$ cat src/rtl/alu_pkg.sv
// -----------------------------------------------------------------------------
// alu_pkg
// Shared definitions for the bit-serial ALU controller and the full-width ALU
// decoder: opcode encodings, the sequencing FSM state type, and a small helper
// that identifies the arithmetic opcodes.
// No ports (package).
// -----------------------------------------------------------------------------
package alu_pkg;

    localparam logic [2:0] ALU_PASSB = 3'b000;
    localparam logic [2:0] ALU_ADD   = 3'b010;
    localparam logic [2:0] ALU_SUB   = 3'b011;
    localparam logic [2:0] ALU_AND   = 3'b100;
    localparam logic [2:0] ALU_OR    = 3'b101;
    localparam logic [2:0] ALU_XOR   = 3'b110;

    typedef enum logic [1:0] {
        IDLE = 2'd0,
        RUN  = 2'd1,
        DONE = 2'd2
    } aluState_e;

    // Only add and subtract produce meaningful carry and overflow flags.
    function automatic logic isArith(input logic [2:0] op);
        return (op == ALU_ADD) || (op == ALU_SUB);
    endfunction

endpackage

$ cat src/rtl/ALU_1bit.sv
// -----------------------------------------------------------------------------
// ALU_1bit
// One-bit ALU cell. Computes a single result bit and carry for the selected
// opcode. Subtraction is realised as a + ~b + cin, so the caller seeds cin=1
// for the LSB of a subtract.
// Ports:
//   a, b  in   operand bits
//   cin   in   carry into this bit
//   ctrl  in   opcode (alu_pkg encodings; unlisted codes give out=0)
//   out   out  result bit
//   cout  out  carry out of this bit (0 for non-arithmetic opcodes)
// -----------------------------------------------------------------------------
module ALU_1bit
    import alu_pkg::*;
(
    input  logic       a,
    input  logic       b,
    input  logic       cin,
    input  logic [2:0] ctrl,
    output logic       out,
    output logic       cout
);

    logic bEff;

    // Subtract inverts B so the same full adder serves both arithmetic ops.
    always_comb begin
        bEff = b ^ (ctrl == ALU_SUB);
        out  = 1'b0;
        cout = 1'b0;
        case (ctrl)
            ALU_PASSB: out = b;
            ALU_ADD,
            ALU_SUB: begin
                out  = a ^ bEff ^ cin;
                cout = (a & bEff) | (a & cin) | (bEff & cin);
            end
            ALU_AND:   out = a & b;
            ALU_OR:    out = a | b;
            ALU_XOR:   out = a ^ b;
            default:   out = 1'b0;
        endcase
    end

endmodule

$ cat src/rtl/bit_serial_alu_ctrl.sv
// -----------------------------------------------------------------------------
// bit_serial_alu_ctrl
// Runs WIDTH-bit ALU operations through a single ALU_1bit cell, one bit per
// clock, LSB first. Operands are captured through a valid/ready handshake,
// the inter-bit carry lives in a flop, and the finished result plus N/Z/V/C
// flags are presented through a second valid/ready handshake.
// Ports:
//   clk        in   rising-edge clock
//   reset      in   asynchronous active-high reset
//   in_valid   in   operation request
//   in_ready   out  controller can accept (IDLE only)
//   a, b       in   WIDTH-bit operands
//   ctrl       in   3-bit opcode (alu_pkg encodings)
//   out_valid  out  result and flags valid (DONE)
//   out_ready  in   consumer accepts result
//   result     out  WIDTH-bit result
//   negative   out  result MSB
//   zero       out  result == 0
//   overflow   out  signed overflow (add/sub only)
//   carry_out  out  carry from MSB (add/sub only; sub: 1 = no borrow)
// -----------------------------------------------------------------------------
module bit_serial_alu_ctrl
    import alu_pkg::*;
#(
    parameter int WIDTH = 64
) (
    input  logic             clk,
    input  logic             reset,
    input  logic             in_valid,
    output logic             in_ready,
    input  logic [WIDTH-1:0] a,
    input  logic [WIDTH-1:0] b,
    input  logic [2:0]       ctrl,
    output logic             out_valid,
    input  logic             out_ready,
    output logic [WIDTH-1:0] result,
    output logic             negative,
    output logic             zero,
    output logic             overflow,
    output logic             carry_out
);

    localparam int CW = $clog2(WIDTH);
    localparam logic [CW-1:0] LAST_BIT = CW'(WIDTH - 1);

    aluState_e        state_q;
    logic             inReady_q;
    logic             outValid_q;
    logic [WIDTH-1:0] aSh_q;
    logic [WIDTH-1:0] bSh_q;
    logic [WIDTH-2:0] resSh_q;
    logic [WIDTH-1:0] result_q;
    logic [2:0]       ctrl_q;
    logic             carry_q;
    logic [CW-1:0]    cnt_q;
    logic             zeroAcc_q;
    logic             negative_q;
    logic             zero_q;
    logic             overflow_q;
    logic             carryOut_q;

    logic             cellOut;
    logic             cellCout;
    logic [WIDTH-1:0] result_d;

    ALU_1bit uCell (
        .a    (aSh_q[0]),
        .b    (bSh_q[0]),
        .cin  (carry_q),
        .ctrl (ctrl_q),
        .out  (cellOut),
        .cout (cellCout)
    );

    // The partial result is kept internal; the cell bit enters at the MSB so
    // after WIDTH shifts the LSB-first stream lands in natural order.
    assign result_d = {cellOut, resSh_q};

    always_ff @(posedge clk or posedge reset) begin
        if (reset) begin
            state_q    <= IDLE;
            inReady_q  <= 1'b1;
            outValid_q <= 1'b0;
            aSh_q      <= '0;
            bSh_q      <= '0;
            resSh_q    <= '0;
            result_q   <= '0;
            ctrl_q     <= ALU_PASSB;
            carry_q    <= 1'b0;
            cnt_q      <= '0;
            zeroAcc_q  <= 1'b0;
            negative_q <= 1'b0;
            zero_q     <= 1'b0;
            overflow_q <= 1'b0;
            carryOut_q <= 1'b0;
        end else begin
            case (state_q)
                IDLE: begin
                    if (in_valid) begin
                        aSh_q     <= a;
                        bSh_q     <= b;
                        ctrl_q    <= ctrl;
                        // Subtract is a + ~b + 1: the +1 enters as LSB carry.
                        carry_q   <= (ctrl == ALU_SUB);
                        cnt_q     <= '0;
                        zeroAcc_q <= 1'b1;
                        inReady_q <= 1'b0;
                        state_q   <= RUN;
                    end
                end
                RUN: begin
                    aSh_q     <= aSh_q >> 1;
                    bSh_q     <= bSh_q >> 1;
                    resSh_q   <= result_d[WIDTH-1:1];
                    carry_q   <= cellCout;
                    zeroAcc_q <= zeroAcc_q & ~cellOut;
                    cnt_q     <= cnt_q + 1'b1;
                    if (cnt_q == LAST_BIT) begin
                        // Results become visible only once complete.
                        cnt_q      <= '0;
                        result_q   <= result_d;
                        negative_q <= cellOut;
                        zero_q     <= zeroAcc_q & ~cellOut;
                        // Signed overflow: carry into MSB differs from carry out.
                        if (isArith(ctrl_q)) begin
                            carryOut_q <= cellCout;
                            overflow_q <= carry_q ^ cellCout;
                        end else begin
                            carryOut_q <= 1'b0;
                            overflow_q <= 1'b0;
                        end
                        outValid_q <= 1'b1;
                        state_q    <= DONE;
                    end
                end
                DONE: begin
                    if (out_ready) begin
                        outValid_q <= 1'b0;
                        inReady_q  <= 1'b1;
                        state_q    <= IDLE;
                    end
                end
                default: begin
                    outValid_q <= 1'b0;
                    inReady_q  <= 1'b1;
                    state_q    <= IDLE;
                end
            endcase
        end
    end

    assign in_ready  = inReady_q;
    assign out_valid = outValid_q;
    assign result    = result_q;
    assign negative  = negative_q;
    assign zero      = zero_q;
    assign overflow  = overflow_q;
    assign carry_out = carryOut_q;

endmodule

$ cat config.mk
export PLATFORM = asap7
export DESIGN_NAME = bit_serial_alu_ctrl
export DESIGN_NICKNAME = d
export VERILOG_FILES = /design/src/rtl/alu_pkg.sv /design/src/rtl/ALU_1bit.sv /design/src/rtl/bit_serial_alu_ctrl.sv
export SDC_FILE = /design/constraint.sdc
export NUM_CORES = 1
export LEC_CHECK = 0
export BUFFER_PORTS_ARGS = -buffer_cell BUFx2_ASAP7_75t_R
export CAP_MARGIN = 20
export CORE_ASPECT_RATIO = 1.1
export CORE_MARGIN = 1
export CORE_UTILIZATION = 49
export CORNER = BC
export CTS_CLUSTER_SIZE = 14
export DETAILED_ROUTE_END_ITERATION = 8
export PLACE_DENSITY = 0.82
export SLEW_MARGIN = 10
export SYNTH_ARGS = -nofsm -noshare
export SYNTH_HDL_FRONTEND = slang
export SYNTH_HIERARCHICAL = 1
export SYNTH_MINIMUM_KEEP_SIZE = 0
export SYNTH_SLANG_ARGS = --single-unit
$ cat constraint.sdc
# times in ps, capacitances in fF
create_clock -name clk -period 900 [get_ports clk]
set_clock_uncertainty 20 [all_clocks]
set_input_delay 0 -clock clk [delete_from_list [all_inputs] [get_ports clk]]
set_output_delay 0 -clock clk [all_outputs]
set_load 0.5 [all_outputs]
## Word-level counts from Yosys, hierarchy flattened

Cells that the tools add are included.

| word-level totals | value |
|---|---|
| flip-flop bits (word level) | 274 |
| input bits | 135 |
| logic and storage cells | 80 |

| cells by class | value |
|---|---|
| add/sub/neg operators | 1 |
| equal/unequal tests | 12 |
| mux-type cells | 25 |
| bitwise logic cells | 16 |
| reductions and logical operators | 11 |

Operators by type and width:

| cell | count |
|---|---|
| 64-bit one-hot mux with 2 select lines | 2 |
| 64-bit two-way mux | 2 |
| 6-bit two-way mux | 2 |
| 6-bit one-hot mux with 2 select lines | 1 |
| 3-bit by 2-bit equality test with 1-bit output, second input constant | 3 |
| 3-bit equality test, second input constant | 3 |
| 1-bit two-way mux | 9 |
| 3-bit AND reduction | 3 |
| 6-bit by 1-bit adder with 6-bit output, second input constant | 1 |
| 6-bit equality test, second input constant | 1 |
| 2-bit two-way mux | 3 |
| 2-bit != test, second input constant | 3 |
| 1-bit one-hot mux with 3 select lines | 2 |
| 2-bit one-hot mux with 3 select lines | 1 |
| 2-bit AND reduction | 3 |
| 1-bit bitwise AND | 5 |
| 1-bit one-hot mux with 5 select lines | 1 |
| 1-bit bitwise XOR | 5 |
| 1-bit one-hot mux with 2 select lines | 2 |
| 3-bit zero test | 1 |
| 1-bit NOT | 3 |
| 1-bit OR | 3 |
| 2-bit by 1-bit equality test with 1-bit output, second input constant | 1 |
| 2-bit equality test, second input constant | 1 |
| other kinds (4) | 4 |

## Depth between registers and ports, before layout

Gate-level depths: netlist of run 1.

| logic depth | value |
|---|---|
| depth in word-level cells | 8 |
| gate-level depth with buffers | 9 |
| mapped depth without buffers | 8 |

## Modules after synthesis

Netlist of run 1, hierarchy kept.

Modules (own cells, without submodules):

| module | instances | cells an instance | area each (um^2) | seq. area each (um^2) |
|---|---|---|---|---|
| bit_serial_alu_ctrl | 1 | 1367 | 196.655 | 103.489 |
| ALU_1bit | 1 | 23 | 2.391 | 0.000 |

## Worst setup path before layout of run 1

OpenSTA, ideal clock, no wires.

| path | value |
|---|---|
| path kind | register -> register |
| start point | register carry_q |
| end point | register zero_q (netlist: zero) |
| arrival | 185.6 ps |
| setup slack | 679.2 ps |
| stages on the path, launching flop included | 9 |
| period minus slack after synthesis | 220.8 ps |
| cell sequence | DFFASRHQNx1 > INVx1 > INVx2 > OR3x1 > AO21x1 > OA211x2 > OA222x2 > OR3x1 > OAI21x1 |

| between the ends | value |
|---|---|
| cells in the longest elaborated chain, start to end | 4 |

RTL lines:

| item | RTL line | text |
|---|---|---|
| from (decl) | bit_serial_alu_ctrl.sv:54 | `logic carry_q;` |
| from (signal assigned) | bit_serial_alu_ctrl.sv:104 | `carry_q <= (ctrl == ALU_SUB);` |
| from (signal assigned) | bit_serial_alu_ctrl.sv:115 | `carry_q <= cellCout;` |
| 1-bit bitwise XOR | ALU_1bit.sv:35 | `out = a ^ bEff ^ cin;` |
| 1-bit one-hot mux with 5 select lines | ALU_1bit.sv:31 | `case (ctrl)` |
| named net cellOut | bit_serial_alu_ctrl.sv:62 | `logic cellOut;` |
| 1-bit NOT | bit_serial_alu_ctrl.sv:123 | `zero_q <= zeroAcc_q & ~cellOut;` |
| 1-bit bitwise AND | bit_serial_alu_ctrl.sv:123 |  |
| to (signal assigned) | bit_serial_alu_ctrl.sv:123 |  |
| to (decl) | bit_serial_alu_ctrl.sv:58 | `logic zero_q;` |

The timed path passes the listed nets, and every way through them passes these cells.
A chain may end at the register's enable or synchronous reset.

## Worst setup path in the final report of run 1

| path | value |
|---|---|
| start point | register state_q[0] |
| end point | register result_q[22] (netlist: result[22]) |

| between the ends | value |
|---|---|
| cells in the longest elaborated chain, start to end | 2 |

RTL lines:

| item | RTL line | text |
|---|---|---|
| from (decl) | bit_serial_alu_ctrl.sv:46 | `aluState_e state_q;` |
| from (signal assigned) | bit_serial_alu_ctrl.sv:81 | `state_q <= IDLE;` |
| from (signal assigned) | bit_serial_alu_ctrl.sv:108 | `state_q <= RUN;` |
| from (signal assigned) | bit_serial_alu_ctrl.sv:133 | `state_q <= DONE;` |
| 2-bit by 1-bit equality test with 1-bit output | bit_serial_alu_ctrl.sv:97 | `case (state_q)` |
| 2-bit AND reduction (no line) | - |  |
| to (signal assigned) | bit_serial_alu_ctrl.sv:121 | `result_q <= result_d;` |
| to (decl) | bit_serial_alu_ctrl.sv:52 | `logic [WIDTH-1:0] result_q;` |

Every way passes these cells.

==> reports/summary.txt, run 1 <==
Diode count: 0
Yosys warning count: 33
Number of hold buffers added after CTS: 396
Post-route cell area: 296 um^2
Worst EP arrival: 567 ps
Min Hold Slack: -2.54 ps
Root buf cell: BUFx4
Area of the mapped netlist: 199 um^2
Worst slew pin tran: 257 ps
Placed Instance Area: 224 um^2
CTS Buf Count: 31
Synth top area share: 52.0%
Fin nets: 2799
I/O pins: 205
Residual DRC: 0
Maxcap violations: 0
Finished Layout Cells: 2838
Avg Inst Size Synth: 0.143 um^2
Post-DR wirelength/cell: 2.11 um
Status: finished with violations
Initial Utilization: 49.9%
M4 WL: 748 um
Area delta synth->final: 48.9%
Fraction of layout cells with a size suffix above 1: 50.3%
Final Hold Viols: 2
Global-route wire length before repair: 7270 um
Die area: 491 um^2
Dpl hpwl: 2400 um
Worst hold-check path type: primary input to async pin
TritonRoute pass-1 iters: 4
Fillers: 1506
Yosys cell types: 29
Worst Path Required: 940 ps
Dpl cells: 1924
Final Cycle Share: 58.5%
H-tree depth: 1
Leakage power: 0.153 uW
Total power draw: 2110 uW
Minimum clock period: 527 ps
TritonCTS clock tree: built
Die Y: 23.1 um
Setup_tns: 0 ps
Die Span X: 21.2 um
Register area share after synthesis: 52.0%
Largest net degree at the start of global routing: 158
CP max FO: 73
Slew HR: 19.8%
CP Capture Type: flop
Synth Instances: 1390
CTS Buffer Depth: 3
Clock Latency Late Sink: 77 ps
Final Routed Wirelength: 5970 um
Final setup fails: 0
Vias in the first global route: 15200
Post-route antenna net violation count: 0
Total GRT Usage: 10.9%
Reg clk slew, reported paths: 13 ps
Routability congestion estimate: 0.546
WS Path Type: flop to flop
Final Max Tran Viols: 0
Post-CTS sizing: 0
RSZ-0062 raised after global routing: false
Max VDD drop: 2380 uV
Violated checks: hold timing
Iter 0 DRT Violations: 561
Remaining Overflow, GRT: 0
Rows: 77
Synth area leader: DFFASRHQNx1
Power per cell area: 7120 nW/um^2
CORE AREA: 399 um^2
Fmax achieved: 1900 MHz
Sink Count: 273
Port Buffers: 204
Postcts setup bufs: 0
Via count: 19100
#FFs+latches synth: 273
Startpoint Class: flop
Wl on M2: 1720 um
Vias per cell: 6.74
Main area contributors after synthesis: DFFASRHQNx1, AOI21x1, AND3x1, OA21x2, INVx1
M3 Wirelength: 3180 um
## state kept, by name, indices dropped and copies added (netlist names)
register	count
overflow	1
zeroAcc_q	1
carry_out	1
result	64
resSh_q	63
ctrl_q	3
cnt_q	6
in_ready	1
state_q	2
zero	1
out_valid	1
bSh_q	64
aSh_q	64
carry_q	1
## cell usage in the layout, fill, tap and decap left out, types with 7 or more instances in the layout
cell	n
AND2x2	67
AND3x1	152
AO21x1	97
AOI21x1	167
BUFx12	7
BUFx2	1063
BUFx3	8
BUFx8	36
DFFASRHQNx1	273
INVx1	211
NOR2x1	89
OA211x2	44
OA21x2	93
OR3x1	49
TIEHIx1	273
## cell usage after synthesis
library cell	n
AND5x1	1
DFFASRHQNx1	273
OR3x1	49
OA211x2	44
BUFx3	4
XNOR2x2	2
INVx3	1
OA222x2	1
OR4x1	4
NOR2x1	90
NAND2x1	7
OAI21x1	6
OA21x2	93
AND4x1	1
INVx2	2
AOI22x1	1
AND2x2	67
BUFx6f	4
AND3x1	152
OR2x2	4
INVx1	212
TIEHIx1	1
AO22x1	3
BUFx2	100
XOR2x2	2
AO221x1	1
AOI21x1	167
AO21x1	97
MAJx2	1
## power by group
part | internal (uW) | switching, uW
logic | 534 | 373
clock network | 241 | 170
registers | 627 | 164
## critical path, stage by stage (launching register included)
cell         delay (ps)
DFFASRHQNx1         100
INVx2               100
NAND2x2              80
NOR2x2               85
BUFx3                63
AOI21x1              17
## layout make-up
cell class	instances	area (um^2)	share of cell area [%]
Clock inverter	4	0.292	0.0984
Timing Repair Buffer	1077	80.4	27.1
Clock buffer	49	8.30	2.80
Tap cell	154	4.49	1.52
Inverter	215	9.49	3.20
Tie cell	273	11.9	4.03
Sequential cell	273	103	34.9
Multi-Input combinational cell	793	77.9	26.3
## worst paths after layout
kind | cells after the start | startpoint | end | slack [ps]
setup reg to reg | 5 | state_q[0] | result[22] | 373
setup / recovery | 5 | state_q[0] | result[22] | 373
hold reg to reg | 1 | overflow | overflow | 19
max in group asynchronous | 10 | reset | in_ready | 672
hold / removal | 8 | reset | aSh_q[2] | -3
min in group clk | 10 | a[31] | aSh_q[31] | 7
## per-layer routing
| metal | global-route usage [%] | share of wire (%) |
|---|---|---|
| M5 | 2.69 | 5.3 |
| M4 | 2.45 | 13 |
| M3 | 23.6 | 53 |
| M7 | 0 | 0.050 |
| M2 | 24.6 | 29 |
| M6 | 0 | 0 |
## logic make-up (layout without fill, tap and decap cells)
group                      count (synthesis)  count (layout)  synth area share (%)
xor gates and xnor gates                   4               4                 0.322
and+or+nand+nor                          375             375                  16.5
DFF                                      273             273                  52.0
buffers and inverters                    323            1345                  8.89
AOI/OAI and AO/OA                        413             413                  22.2
adders and majority gates                  1               1                0.0659
other                                      1             273                0.0220
## metrics by stage
| step | setup WS, ps | util [%] |
|---|---|---|
| floorplan | 175 | - |
| global placement | 411 | 56.0 |
| detailed placement | 400 | 56.1 |
| CTS | 394 | 65.5 |
| global route | 359 | 74.4 |
| finish | 373 | 74.4 |
Power figures use the tool's default switching activity.
==> inputs of run 2 (changes only) <==
clock period = 514 ps   (was 900 ps; I/O delays follow)
==> run 2 against run 1 <==
  * The flow now finishes without violations
  * Critical path depth up 3
  * Critical endpoint is now bSh_q[19]
  * Clock power up 77%
  * Global-route usage down 0.24 points
==> reports/summary.txt, run 2 (synthesis results as in run 1) <==
Placed Instance Area: 224 um^2 (about the same)
Vias in the first global route: 15000 (was 15200)
Root buf cell: BUFx4 (unchanged)
Diode count: 0 (unchanged)
Commonest non-fill, non-tap cell in the layout: BUFx2 (unchanged)
CP max FO: 125 (was 73)
Comb pwr share: 42.9% (was 43.0%)
Sw power: 1220 uW (was 707 uW)
Commonest cells after routing, fill and taps aside: BUFx2, DFFASRHQNx1, TIEHIx1, INVx1, AOI21x1 (unchanged)
Die area: 491 um^2 (unchanged)
R2R Path Start: state_q[0] (unchanged)
Global-route wire length before repair: 7180 um (was 7270 um)
Setup_tns: 0 ps (unchanged)
Leakage power: 0.150 uW (was 0.153 uW)
H-tree depth: 1 (unchanged)
Final Max Tran Viols: 0 (unchanged)
Area delta synth->final: 48.1% (was 48.9%)
Clock Latency Late Sink: 80 ps (was 77 ps)
Final setup fails: 0 (unchanged)
Status: finished, final reports clean (was finished with violations)
I/O pins: 205 (unchanged)
Iter 0 DRT Violations: 501 (was 561)
Final Cycle Share: 75.2% (was 58.5%)
M3 Wirelength: 3120 um (was 3180 um)
Minimum clock period: 386 ps (was 527 ps)
Total GRT Usage: 10.7% (was 10.9%)
RSZ-0062 raised after global routing: false (unchanged)
Residual DRC: 0 (unchanged)
Via count: 18800 (was 19100)
Maxcap violations: 0 (unchanged)
Fraction of layout cells with a size suffix above 1: 50.2% (was 50.3%)
TritonCTS clock tree: built (unchanged)
Final Hold Viols: 0 (was 2)
Slew HR: 19.6% (was 19.8%)
Remaining Overflow, GRT: 0 (unchanged)
Switch share: 33.1% (was 33.5%)
TritonRoute pass-1 iters: 6 (was 4)
Final Routed Wirelength: 5800 um (was 5970 um)
CTS Buffer Depth: 3 (unchanged)
Startpoint Class: flop (unchanged)
M4 WL: 654 um (was 748 um)
Initial Utilization: 49.9% (unchanged)
Worst slew pin tran: 257 ps (about the same)
CORE AREA: 399 um^2 (unchanged)
Rows: 77 (unchanged)
Largest net degree at the start of global routing: 157 (was 158)
Die Span X: 21.2 um (unchanged)
Die Y: 23.1 um (unchanged)
Post-route antenna net violation count: 0 (unchanged)
Fmax achieved: 2590 MHz (was 1900 MHz)
Fin nets: 2791 (was 2799)
Vias per cell: 6.64 (was 6.74)
Post-DR wirelength/cell: 2.05 um (was 2.11 um)
Worst EP arrival: 428 ps (was 567 ps)
Sequential power share: 37.4% (was 37.5%)
Max VDD drop: 4560 uV (was 2380 uV)
DR top layer: M5 (was M7)
Fillers: 1483 (was 1506)
Routability congestion estimate: 0.552 (was 0.546)
CP startpoint: state_q[0] (unchanged)
CP Capture Type: flop (unchanged)
Worst hold-check path type: primary input to flop (was primary input to async pin)
Hold_sp: a[37]
Int Power: 2460 uW (was 1400 uW)
Post-route cell area: 295 um^2 (was 296 um^2)
CTS Buf Count: 31 (unchanged)
WS Path Type: flop to flop (unchanged)
Sink Count: 273 (unchanged)
Clock power frac: 19.7% (was 19.5%)
Total power draw: 3680 uW (was 2110 uW)
Reg clk slew, reported paths: 13 ps (about the same)
Dpl hpwl: 2450 um (was 2400 um)
Wl on M2: 1690 um (was 1720 um)
Worst Path Required: 556 ps (was 940 ps)
Port Buffers: 204 (unchanged)
Power per cell area: 12500 nW/um^2 (was 7120 nW/um^2)
-- run 2: cell count changes in the layout (fill, tap and decap cells not counted) --
cell,previous run,this run
BUFx10,1,0
BUFx2,1063,1061
BUFx16f,5,0
INVx3,6,2
INVx5,0,2
BUFx6f,3,6
-- run 2: per-stage QoR --
step,utilization [%],worst slack (ps),instances,hold slack [ps]
final,73.9,128,2831,3.46
after global routing,73.9,117,2831,-0.163
after CTS,65.6,170,2377,-64.9
after detailed placement,56.2,174,1926,-5.90
after global placement,56.2,181,1926,-6.38
after floorplan,-,137,1662,-18.1
-- run 2: final cells by class --
class                   instances  area (um^2)  share of cell area, %
flip-flops and latches        273          103                   35.1
repair buffers               1069         78.6                   26.7
multi-input cells             793         77.9                   26.4
tie cells                     273         11.9                   4.05
inverters                     215         9.52                   3.23
clock buffers                  52         8.57                   2.91
well taps                     154         4.49                   1.52
clock inverters                 2        0.175                 0.0594
-- run 2: routing by layer --
layer | track usage (%) | vias to the layer above
M3 | 22.7 | 1734
M7 | 0 | -
M5 | 2.82 | 0
M2 | 24.2 | 9970
M1 | - | 6805
M4 | 2.64 | 282
M6 | 0 | 0
-- run 2: path summary, 6_finish.rpt --
| path | slack, ps | endpoint | depth (start not counted) |
|---|---|---|---|
| worst min-delay path | 3 | aSh_q[37] | 10 |
| worst max-delay path | 128 | bSh_q[19] | 8 |
| worst min register to register | 19 | overflow | 1 |
| worst max register to register | 128 | bSh_q[19] | 8 |
| max in group asynchronous | 328 | in_ready | 10 |
| min in group asynchronous | 11 | bSh_q[20] | 10 |
-- run 2: worst max-delay path, cell delays in order, from the launching register on --
cell	delay (ps)
DFFASRHQNx1	48
BUFx6f	30
BUFx6f	48
AND3x1	40
BUFx2	14
OA21x2	15
BUFx2	14
AO21x1	12
BUFx2	15
-- run 2: repair_timing --
item	4_1_cts	5_1_grt
setup buffers	0	0
hold endpoints to repair	279	142
hold buffers	397	454
-- run 2: power groups by stage --
stage / sequential (uW) / clock (uW) / combinational (uW)
2_1_floorplan: 1350 / 0 / 929
3_3_place_gp: 1360 / 0 / 979
3_5_place_dp: 1370 / 0 / 998
4_1_cts: 1360 / 726 / 1270
5_1_grt: 1390 / 753 / 1630
6_report: 1380 / 726 / 1580
